==> config.mk <==
export PLATFORM = ihp-sg13g2
export DESIGN_NAME = frame_warper_pipe
export DESIGN_NICKNAME = d
export VERILOG_FILES = /design/src/rtl/frame_warper_pipe.sv
export SDC_FILE = /design/constraint.sdc
export NUM_CORES = 2
export LEC_CHECK = 0
export ABC_AREA = 1
export BUFFER_PORTS_ARGS = -buffer_cell sg13g2_buf_2
export CORE_MARGIN = 20
export CORE_UTILIZATION = 30
export CTS_CLUSTER_SIZE = 5
export DETAILED_ROUTE_END_ITERATION = 12
export HOLD_SLACK_MARGIN = 0.1
export SLEW_MARGIN = 20
export SYNTH_ARGS = -nofsm -noshare
export SYNTH_HDL_FRONTEND = slang
export SYNTH_SLANG_ARGS = --single-unit
==> constraint.sdc <==
create_clock -name clk -period 10.74 [get_ports clk]
set_input_delay 2.685 -clock clk [delete_from_list [all_inputs] [get_ports clk]]
set_output_delay 2.685 -clock clk [all_outputs]
set_load 0.01 [all_outputs]
==> src/rtl/frame_warper_pipe.sv <==
// frame_warper_pipe: raster-scans an output frame, fetches per-pixel flow
// (u,v) and bilinearly samples the source frame at (x+u, y+v).
// Ports:
//   clk, rst_n          clock, synchronous active-low reset
//   start, border_mode  frame request; 0 = zero outside, 1 = clamp (latched)
//   busy, done          frame in progress; one-cycle completion pulse
//   src_*               source BRAM read port (1-cycle latency)
//   flow_*              flow BRAM read port (signed u, v)
//   warped_*            destination BRAM write port
module frame_warper_pipe #(
    parameter int PIXEL_WIDTH = 8,
    parameter int FLOW_WIDTH  = 16,
    parameter int FRAC_BITS   = 7,
    parameter int WIDTH       = 160,
    parameter int HEIGHT      = 120,
    parameter int ADDR_WIDTH  = 17
) (
    input  logic                         clk,
    input  logic                         rst_n,
    input  logic                         start,
    input  logic                         border_mode,
    output logic                         busy,
    output logic                         done,
    input  logic [PIXEL_WIDTH-1:0]       src_pixel_data,
    output logic [ADDR_WIDTH-1:0]        src_addr,
    output logic                         src_re,
    input  logic signed [FLOW_WIDTH-1:0] flow_u_data,
    input  logic signed [FLOW_WIDTH-1:0] flow_v_data,
    output logic [ADDR_WIDTH-1:0]        flow_addr,
    output logic                         flow_re,
    output logic [PIXEL_WIDTH-1:0]       warped_pixel_data,
    output logic [ADDR_WIDTH-1:0]        warped_addr,
    output logic                         warped_we
);

    typedef enum logic [3:0] {
        S_IDLE, S_FLOW_RD, S_FLOW_WAIT, S_COORD,
        S_RD0, S_RD1, S_RD2, S_RD3,
        S_CAP_A, S_CAP_B, S_MAC, S_SUM, S_WRITE
    } state_t;

    localparam int SW    = FLOW_WIDTH + 2;
    localparam int ACC_W = PIXEL_WIDTH + 2*FRAC_BITS + 2;
    localparam int XW    = (WIDTH  > 1) ? $clog2(WIDTH)  : 1;
    localparam int YW    = (HEIGHT > 1) ? $clog2(HEIGHT) : 1;

    localparam logic signed [SW-1:0] XMAX = SW'(WIDTH - 1);
    localparam logic signed [SW-1:0] YMAX = SW'(HEIGHT - 1);
    localparam logic [XW-1:0] XLAST = XW'(WIDTH - 1);
    localparam logic [YW-1:0] YLAST = YW'(HEIGHT - 1);
    localparam logic [ADDR_WIDTH-1:0] ROW = ADDR_WIDTH'(WIDTH);
    localparam logic [FRAC_BITS:0] WONE = {1'b1, {FRAC_BITS{1'b0}}};
    localparam logic [ACC_W-1:0] RND = ACC_W'(1) << (2*FRAC_BITS - 1);
    localparam logic [ACC_W-1:0] PMAX = ACC_W'((1 << PIXEL_WIDTH) - 1);

    state_t r_state;
    state_t w_state_nxt;

    logic [XW-1:0]         r_x;
    logic [YW-1:0]         r_y;
    logic [ADDR_WIDTH-1:0] r_pix;
    logic                  r_mode;

    logic signed [SW-1:0]  r_x0, r_x1, r_y0, r_y1;
    logic [FRAC_BITS-1:0]  r_wx, r_wy;
    logic [PIXEL_WIDTH-1:0] r_f00, r_f10, r_f01, r_f11;
    logic [ACC_W-1:0]      r_p0, r_p1, r_p2, r_p3;
    logic [PIXEL_WIDTH-1:0] r_result;

    logic                   r_busy, r_done;
    logic [ADDR_WIDTH-1:0]  r_src_addr, r_flow_addr, r_waddr;
    logic                   r_src_re, r_flow_re, r_we;
    logic [PIXEL_WIDTH-1:0] r_wdata;

    logic                  w_accept, w_last, w_rd;
    logic                  w_flow_re, w_src_re, w_we;
    logic signed [SW-1:0]  w_sx, w_sy, w_x0, w_y0;
    logic signed [SW-1:0]  w_cx, w_cy;
    logic                  w_c_ok;
    logic [ADDR_WIDTH-1:0] w_src_addr;
    logic                  w_ok00, w_ok10, w_ok01, w_ok11;
    logic [FRAC_BITS:0]    w_iwx, w_iwy, w_wx, w_wy;
    logic [ACC_W-1:0]      w_acc, w_shr;
    logic [PIXEL_WIDTH-1:0] w_sat;

    function automatic logic in_rng(
        input logic signed [SW-1:0] c,
        input logic signed [SW-1:0] hi
    );
        return !c[SW-1] && (c <= hi);
    endfunction

    function automatic logic [ADDR_WIDTH-1:0] clamp(
        input logic signed [SW-1:0] c,
        input logic signed [SW-1:0] hi
    );
        logic signed [SW-1:0] t;
        if (c[SW-1])      t = '0;
        else if (c > hi)  t = hi;
        else              t = c;
        return ADDR_WIDTH'(t);
    endfunction

    // A start coinciding with the done pulse is deliberately dropped.
    assign w_accept = (r_state == S_IDLE) && start && !r_done;
    assign w_last   = (r_x == XLAST) && (r_y == YLAST);
    assign w_rd     = r_state inside {S_RD0, S_RD1, S_RD2, S_RD3};

    // Source position in fixed point; floor via arithmetic shift.
    assign w_sx = $signed(SW'(r_x) << FRAC_BITS) + SW'(flow_u_data);
    assign w_sy = $signed(SW'(r_y) << FRAC_BITS) + SW'(flow_v_data);
    assign w_x0 = w_sx >>> FRAC_BITS;
    assign w_y0 = w_sy >>> FRAC_BITS;

    // Corner being read this cycle: RD0 f00, RD1 f10, RD2 f01, RD3 f11.
    always_comb begin
        w_cx = r_x0;
        w_cy = r_y0;
        if (r_state == S_RD1 || r_state == S_RD3) w_cx = r_x1;
        if (r_state == S_RD2 || r_state == S_RD3) w_cy = r_y1;
    end

    assign w_c_ok = in_rng(w_cx, XMAX) && in_rng(w_cy, YMAX);
    // Address always uses clamped coordinates so it never leaves the frame.
    assign w_src_addr = clamp(w_cy, YMAX) * ROW + clamp(w_cx, XMAX);

    assign w_ok00 = r_mode || (in_rng(r_x0, XMAX) && in_rng(r_y0, YMAX));
    assign w_ok10 = r_mode || (in_rng(r_x1, XMAX) && in_rng(r_y0, YMAX));
    assign w_ok01 = r_mode || (in_rng(r_x0, XMAX) && in_rng(r_y1, YMAX));
    assign w_ok11 = r_mode || (in_rng(r_x1, XMAX) && in_rng(r_y1, YMAX));

    assign w_wx  = {1'b0, r_wx};
    assign w_wy  = {1'b0, r_wy};
    assign w_iwx = WONE - w_wx;
    assign w_iwy = WONE - w_wy;

    assign w_acc = r_p0 + r_p1 + r_p2 + r_p3 + RND;
    assign w_shr = w_acc >> (2*FRAC_BITS);
    assign w_sat = (w_shr > PMAX) ? PIXEL_WIDTH'(PMAX)
                                  : PIXEL_WIDTH'(w_shr);

    always_ff @(posedge clk) begin
        if (!rst_n) r_state <= S_IDLE;
        else        r_state <= w_state_nxt;
    end

    always_comb begin
        w_state_nxt = r_state;
        w_flow_re   = 1'b0;
        w_src_re    = 1'b0;
        w_we        = 1'b0;
        unique case (r_state)
            S_IDLE:      if (w_accept) w_state_nxt = S_FLOW_RD;
            S_FLOW_RD: begin
                w_flow_re   = 1'b1;
                w_state_nxt = S_FLOW_WAIT;
            end
            S_FLOW_WAIT: w_state_nxt = S_COORD;
            S_COORD:     w_state_nxt = S_RD0;
            S_RD0: begin
                w_src_re    = r_mode || w_c_ok;
                w_state_nxt = S_RD1;
            end
            S_RD1: begin
                w_src_re    = r_mode || w_c_ok;
                w_state_nxt = S_RD2;
            end
            S_RD2: begin
                w_src_re    = r_mode || w_c_ok;
                w_state_nxt = S_RD3;
            end
            S_RD3: begin
                w_src_re    = r_mode || w_c_ok;
                w_state_nxt = S_CAP_A;
            end
            S_CAP_A:     w_state_nxt = S_CAP_B;
            S_CAP_B:     w_state_nxt = S_MAC;
            S_MAC:       w_state_nxt = S_SUM;
            S_SUM:       w_state_nxt = S_WRITE;
            S_WRITE: begin
                w_we        = 1'b1;
                w_state_nxt = w_last ? S_IDLE : S_FLOW_RD;
            end
            default:     w_state_nxt = S_IDLE;
        endcase
    end

    always_ff @(posedge clk) begin
        if (!rst_n) begin
            r_busy      <= 1'b0;
            r_done      <= 1'b0;
            r_flow_re   <= 1'b0;
            r_flow_addr <= '0;
            r_src_re    <= 1'b0;
            r_src_addr  <= '0;
            r_we        <= 1'b0;
            r_waddr     <= '0;
            r_wdata     <= '0;
        end else begin
            r_busy    <= (w_state_nxt != S_IDLE);
            r_done    <= (r_state == S_WRITE) && w_last;
            r_flow_re <= w_flow_re;
            r_src_re  <= w_src_re;
            r_we      <= w_we;
            if (w_flow_re) r_flow_addr <= r_pix;
            if (w_rd)      r_src_addr  <= w_src_addr;
            if (w_we) begin
                r_waddr <= r_pix;
                r_wdata <= r_result;
            end
        end
    end

    always_ff @(posedge clk) begin
        if (!rst_n) begin
            r_x    <= '0;
            r_y    <= '0;
            r_pix  <= '0;
            r_mode <= 1'b0;
        end else begin
            if (w_accept) r_mode <= border_mode;
            if (r_state == S_WRITE) begin
                if (w_last) begin
                    r_x   <= '0;
                    r_y   <= '0;
                    r_pix <= '0;
                end else begin
                    r_pix <= r_pix + ADDR_WIDTH'(1);
                    if (r_x == XLAST) begin
                        r_x <= '0;
                        r_y <= r_y + YW'(1);
                    end else begin
                        r_x <= r_x + XW'(1);
                    end
                end
            end
        end
    end

    // Datapath: captures follow the 2-state read latency of each corner.
    always_ff @(posedge clk) begin
        if (r_state == S_COORD) begin
            r_x0 <= w_x0;
            r_x1 <= w_x0 + SW'(1);
            r_y0 <= w_y0;
            r_y1 <= w_y0 + SW'(1);
            r_wx <= w_sx[FRAC_BITS-1:0];
            r_wy <= w_sy[FRAC_BITS-1:0];
        end
        if (r_state == S_RD2)   r_f00 <= w_ok00 ? src_pixel_data : '0;
        if (r_state == S_RD3)   r_f10 <= w_ok10 ? src_pixel_data : '0;
        if (r_state == S_CAP_A) r_f01 <= w_ok01 ? src_pixel_data : '0;
        if (r_state == S_CAP_B) r_f11 <= w_ok11 ? src_pixel_data : '0;
        if (r_state == S_MAC) begin
            r_p0 <= ACC_W'(w_iwx) * ACC_W'(w_iwy) * ACC_W'(r_f00);
            r_p1 <= ACC_W'(w_wx)  * ACC_W'(w_iwy) * ACC_W'(r_f10);
            r_p2 <= ACC_W'(w_iwx) * ACC_W'(w_wy)  * ACC_W'(r_f01);
            r_p3 <= ACC_W'(w_wx)  * ACC_W'(w_wy)  * ACC_W'(r_f11);
        end
        if (r_state == S_SUM) r_result <= w_sat;
    end

    assign busy              = r_busy;
    assign done              = r_done;
    assign flow_re           = r_flow_re;
    assign flow_addr         = r_flow_addr;
    assign src_re            = r_src_re;
    assign src_addr          = r_src_addr;
    assign warped_we         = r_we;
    assign warped_addr       = r_waddr;
    assign warped_pixel_data = r_wdata;

endmodule
* Yosys cells after proc, flatten, opt, wreduce, memory -nomap -nowiden
Index checks and enable logic that the tools add are counted.
Storage, ports and cells: register bits after elaboration 307, input bits 44, output and inout bits 64
Cells by class: $add $sub $neg 14, $mul 9, $lt $le $gt $ge 9, eq/ne operators 14, multiplexer cells 16, reductions and logical operators 36
Operators by type and width (count):
- $mux W17 | 5
- $add A24 B24 Y24 | 3
- $pmux W4 S13 | 1
- $mul A15 B8 Y23 | 2
- $le A18 B8 Y1 const B | 2
- $le A18 B9 Y1 const B | 2
- $mux W18 | 2
- $add A24 B14 Y24 const B | 1
- $mul A16 B8 Y24 | 1
- $add A10 B2 Y11 const B | 2
- $mul A14 B8 Y22 | 1
- $eq A4 B4 Y1 const B | 5
- $gt A18 B8 Y1 const B | 1
- $gt A18 B9 Y1 const B | 1
- $add A15 B16 Y17 | 1
- $add A16 B16 Y17 | 1
- $add A17 B1 Y17 const B | 1
- $add A17 B17 Y17 | 1
- $mul A17 B3 Y12 const B | 1
- $eq A4 B3 Y1 const B | 4
- $mul A8 B8 Y16 | 1
- $mux W8 | 2
- $sub A8 B7 Y8 const A | 2
- $logic_and A1 B1 Y1 | 15
- 22 further kinds | 40

* Logic depth before layout (Yosys ltp)
word-level depth 8, depth in mapped cells 61, gate-level depth less buffers 57

* Worst setup path after synthesis
No wires, ideal clock.
kind input-to-reg, start point input flow_u_data[8], end point register r_x1[8], library setup time 128 ps, arrival 4081 ps, slack 6531 ps, stages 20, path through xor2_1 > inv_1 > o21ai_1 > nand2_1 > o21ai_1 > nand2_1 > nand2_1 > inv_1 > a21oi_1 > nand2_1 > nand2_1 > inv_1 > a21oi_1 > inv_1 > o21ai_1 > xnor2_1 > inv_1 > nor2_1 > inv_1 > o21ai_1
On the way: word-level cells in the longest chain between the ends 2
Ends and longest elaborated chain:
- start: declaration | RTL line 27 | input logic signed [FLOW_WIDTH-1:0] flow_u_data,
- $add A16 B16 Y17 | RTL line 110 | assign w_sx = $signed(SW'(r_x) << FRAC_BITS) + SW'(flow_u_data);
- $add A10 B2 Y11 | RTL line 244 | r_x1 <= w_x0 + SW'(1);
- end signal: assignment | RTL line 244
- end: declaration | RTL line 64 | logic signed [SW-1:0] r_x0, r_x1, r_y0, r_y1;
Every way passes these cells. A chain may end at the register's enable or synchronous reset.

* Worst setup path after layout
start point register r_wx[2], end point register r_p0[16]
On the way: word-level cells in the longest chain between the ends 3
Ends and longest elaborated chain:
- start: declaration | RTL line 65 | logic [FRAC_BITS-1:0] r_wx, r_wy;
- start signal: assignment | RTL line 247 | r_wx <= w_sx[FRAC_BITS-1:0];
- $sub A8 B7 Y8 | RTL line 134 | assign w_iwx = WONE - w_wx;
- $mul A8 B8 Y16 | RTL line 255 | r_p0 <= ACC_W'(w_iwx) * ACC_W'(w_iwy) * ACC_W'(r_f00);
- $mul A16 B8 Y24 | RTL line 255
- end signal: assignment | RTL line 255
- end: declaration | RTL line 67 | logic [ACC_W-1:0] r_p0, r_p1, r_p2, r_p3;
Every way passes these cells.

==> reports/metrics.yaml <==
status:
  status: "finished with violations"
  violations: "max-fanout violations"
timing:
  worst_slew_pin_slew_ps: 800
  rsz0062_at_grt: "false"
  finalCritPeriodShare_pct: 52.9
  finalMaxSlewViolations: 0
  final.setup_skew_ps: 48.1
  hold_violations: 0
  drv_fanout: 1
  setup_viol: 0
  maxSlewHeadroom_pct: 68.1
  final.setup.tns_ps: 0
  fmax_mhz: 176
  min_period_ps: 5690
route:
  drtIter0Drc: 2020
  wl_um: 163000
  first_pass_iters: 5
  vias: 41212
  viasPerCell: 5.71
  drtAntennaViolNets: 0
  post_drt_wl_per_cell_um: 22.6
  post-route-drc-count: 0
worst_setup_path:
  crit_slowest_cell: "nand3_1"
  cp-start-kind: "flop"
  crit_path_max_fanout: 8
  r2r_start: "r_wx[2]"
  required_ps: 10910
  worstSetupEndpointType: "flop"
  cp_common_cell: "nand2_1"
  reg2reg_slack_ps: 5050
  worst_r2r_path_depth: 43
  critical_path_class: "reg2reg"
  cp.arrival_ps: 5860
  worstReg2RegEnd: "r_p0[16]"
  slowest_delay_ps: 350
logic_synthesis:
  seq_area_frac_synth_pct: 18.5
  ys.flop_type: "dfrbpq_1"
  synthTopCellsByArea: "dfrbpq_1 19%, nand2_1 14%, xnor2_1 11%"
  yosysMostFrequentCell: "nand2_1"
  synth_common_cells: "1458 x nand2_1, 760 x nor2_1, 738 x inv_1, 595 x nand3_1, 557 x xnor2_1"
  yosysTopAreaCellShare_pct: 18.5
  ys_ff_latch: 281
  synth_cells: 6888
  synth.avg_cell_area_um2: 10.8
  yosysWarnings: 1
  synth.distinct_cells: 41
  syn_area_um2: 74400
  synth_area_leader_cell: "dfrbpq_1"
layout:
  multi_input_area_um2: 51900
  diodes: 0
  syn2layout_area_growth_pct: 5.17
  finish.net_count: 7260
  seq_area_um2: 13800
  drive_above_1_share_pct: 9.44
  final_cell_area_um2: 78200
  fillers: 16980
die:
  dieArea_um2: 289000
  start_util_pct: 30.2
  ios: 108
  core_area_um2: 246000
  row_count: 131
  taps: 0
  die_x_um: 538
  die_h_um: 538
clocking:
  clockRootBuffer: "buf_16"
  clk_pin_slew_ps: 20
  clock_latency_ps: 350
  cts.sinks: 281
  postCtsSetupRepairBufs: 0
  ctsLongestPathBuffers: 3
  cts_tree: "built"
  htreeDepth: 4
  cts_resized: 0
  cts_made_buffers: 74
  hold_buffers: 0
hold_path:
  min_path_cells: 2
  hp-start: "flow_addr[3]"
  hp-class: "reg2reg"
  min_to: "flow_addr[3]"
placement:
  port_buffers: 105
  hpwl_um: 139000
  place_area_um2: 74500
  place_congestion: 0.521
global_routing:
  overflow: 0
  grt_max_degree: 17
  track_usage_pct: 7.12
  grt_pass1_wl_um: 251000
  grt_pass1_vias: 39653
  antenna_found_initial: 0
flow_run:
  drv_cap: 0
metal layers:
| layer | vias up | global-route usage, % | wire length, µm |
|---|---|---|---|
| Metal1 | 22028 | - | - |
| Metal2 | 18200 | 16.6 | 82300 |
| Metal3 | 960 | 12.2 | 74100 |
| Metal4 | 24 | 0.125 | 6420 |
| Metal5 | - | 0.0210 | 288 |
worst max path at each step:
stage                         startpoint       end  cells past startpoint
final                            r_wx[2]  r_p0[16]                     43
after global routing             r_wx[2]  r_p0[16]                     41
after CTS                        r_wx[2]  r_p1[19]                     38
after detailed placement         r_wx[2]  r_p1[14]                     37
after global placement           r_wx[2]  r_p1[14]                     37
after floorplan           flow_u_data[8]   r_x1[8]                     20
cell type report:
cell class / instances / area share (%)
multi-input cells: 5499 / 66.4
repair buffers: 292 / 2.95
inverters: 785 / 5.70
flip-flops and latches: 281 / 17.6
clock inverters: 1 / 0.00696
tie cells: 283 / 2.63
clock buffers: 82 / 4.73
cell families (layout without fill, tap and decap cells):
logic type / after synthesis / after routing / synth area share [%]
simple gates: 3819 / 3819 / 42.6
compound gates: 838 / 838 / 10.8
other cells: 2 / 283 / 0.0195
buf+inv: 1106 / 1160 / 11.7
mux: 8 / 8 / 0.195
xor+xnor: 834 / 834 / 16.3
flops: 281 / 281 / 18.5
state kept, by name, summed over array words and instances (netlist names), 8 cells and up:
| name | flops |
|---|---|
| flow_addr | 17 |
| r_f00 | 8 |
| r_f01 | 8 |
| r_f10 | 8 |
| r_f11 | 8 |
| r_p0 | 22 |
| r_p1 | 22 |
| r_p2 | 22 |
| r_p3 | 22 |
| r_pix | 17 |
| r_result | 8 |
| r_x | 8 |
| r_x0 | 10 |
| r_x1 | 10 |
| r_y0 | 10 |
| r_y1 | 10 |
| src_addr | 15 |
| warped_addr | 17 |
| warped_pixel_data | 8 |
cells in the final DEF (no fill, tap or decap), types with 277 or more instances in the layout:
cell type	n
nand2_2	294
nand3_1	595
tiehi	281
dfrbpq_1	281
xor2_1	277
o21ai_1	278
nor2_1	760
a21oi_1	440
nand2_1	1458
inv_1	739
xnor2_1	557
worst max-delay path, delay by kind of cell (launching register included):
kind,cells,cell delay [ps]
and+or+nand+nor,30,3460
buffers and inverters,8,1060
xor gates and xnor gates,2,360
AOI/OAI and AO/OA,3,350
DFF,1,290
through the flow:
stage	hold WS (ps)	util (%)	cells	setup slack, ps
after floorplan	268	-	7169	6530
after global placement	278	30.3	7140	5350
after detailed placement	282	30.3	7140	5290
after CTS	288	31.8	7223	5210
after global routing	297	31.8	7223	4500
final	285	31.8	7223	5050
Power is left out: the tool's default activity adds up to more than one toggle a clock period on the data nets, which glitch-free logic cannot reach.
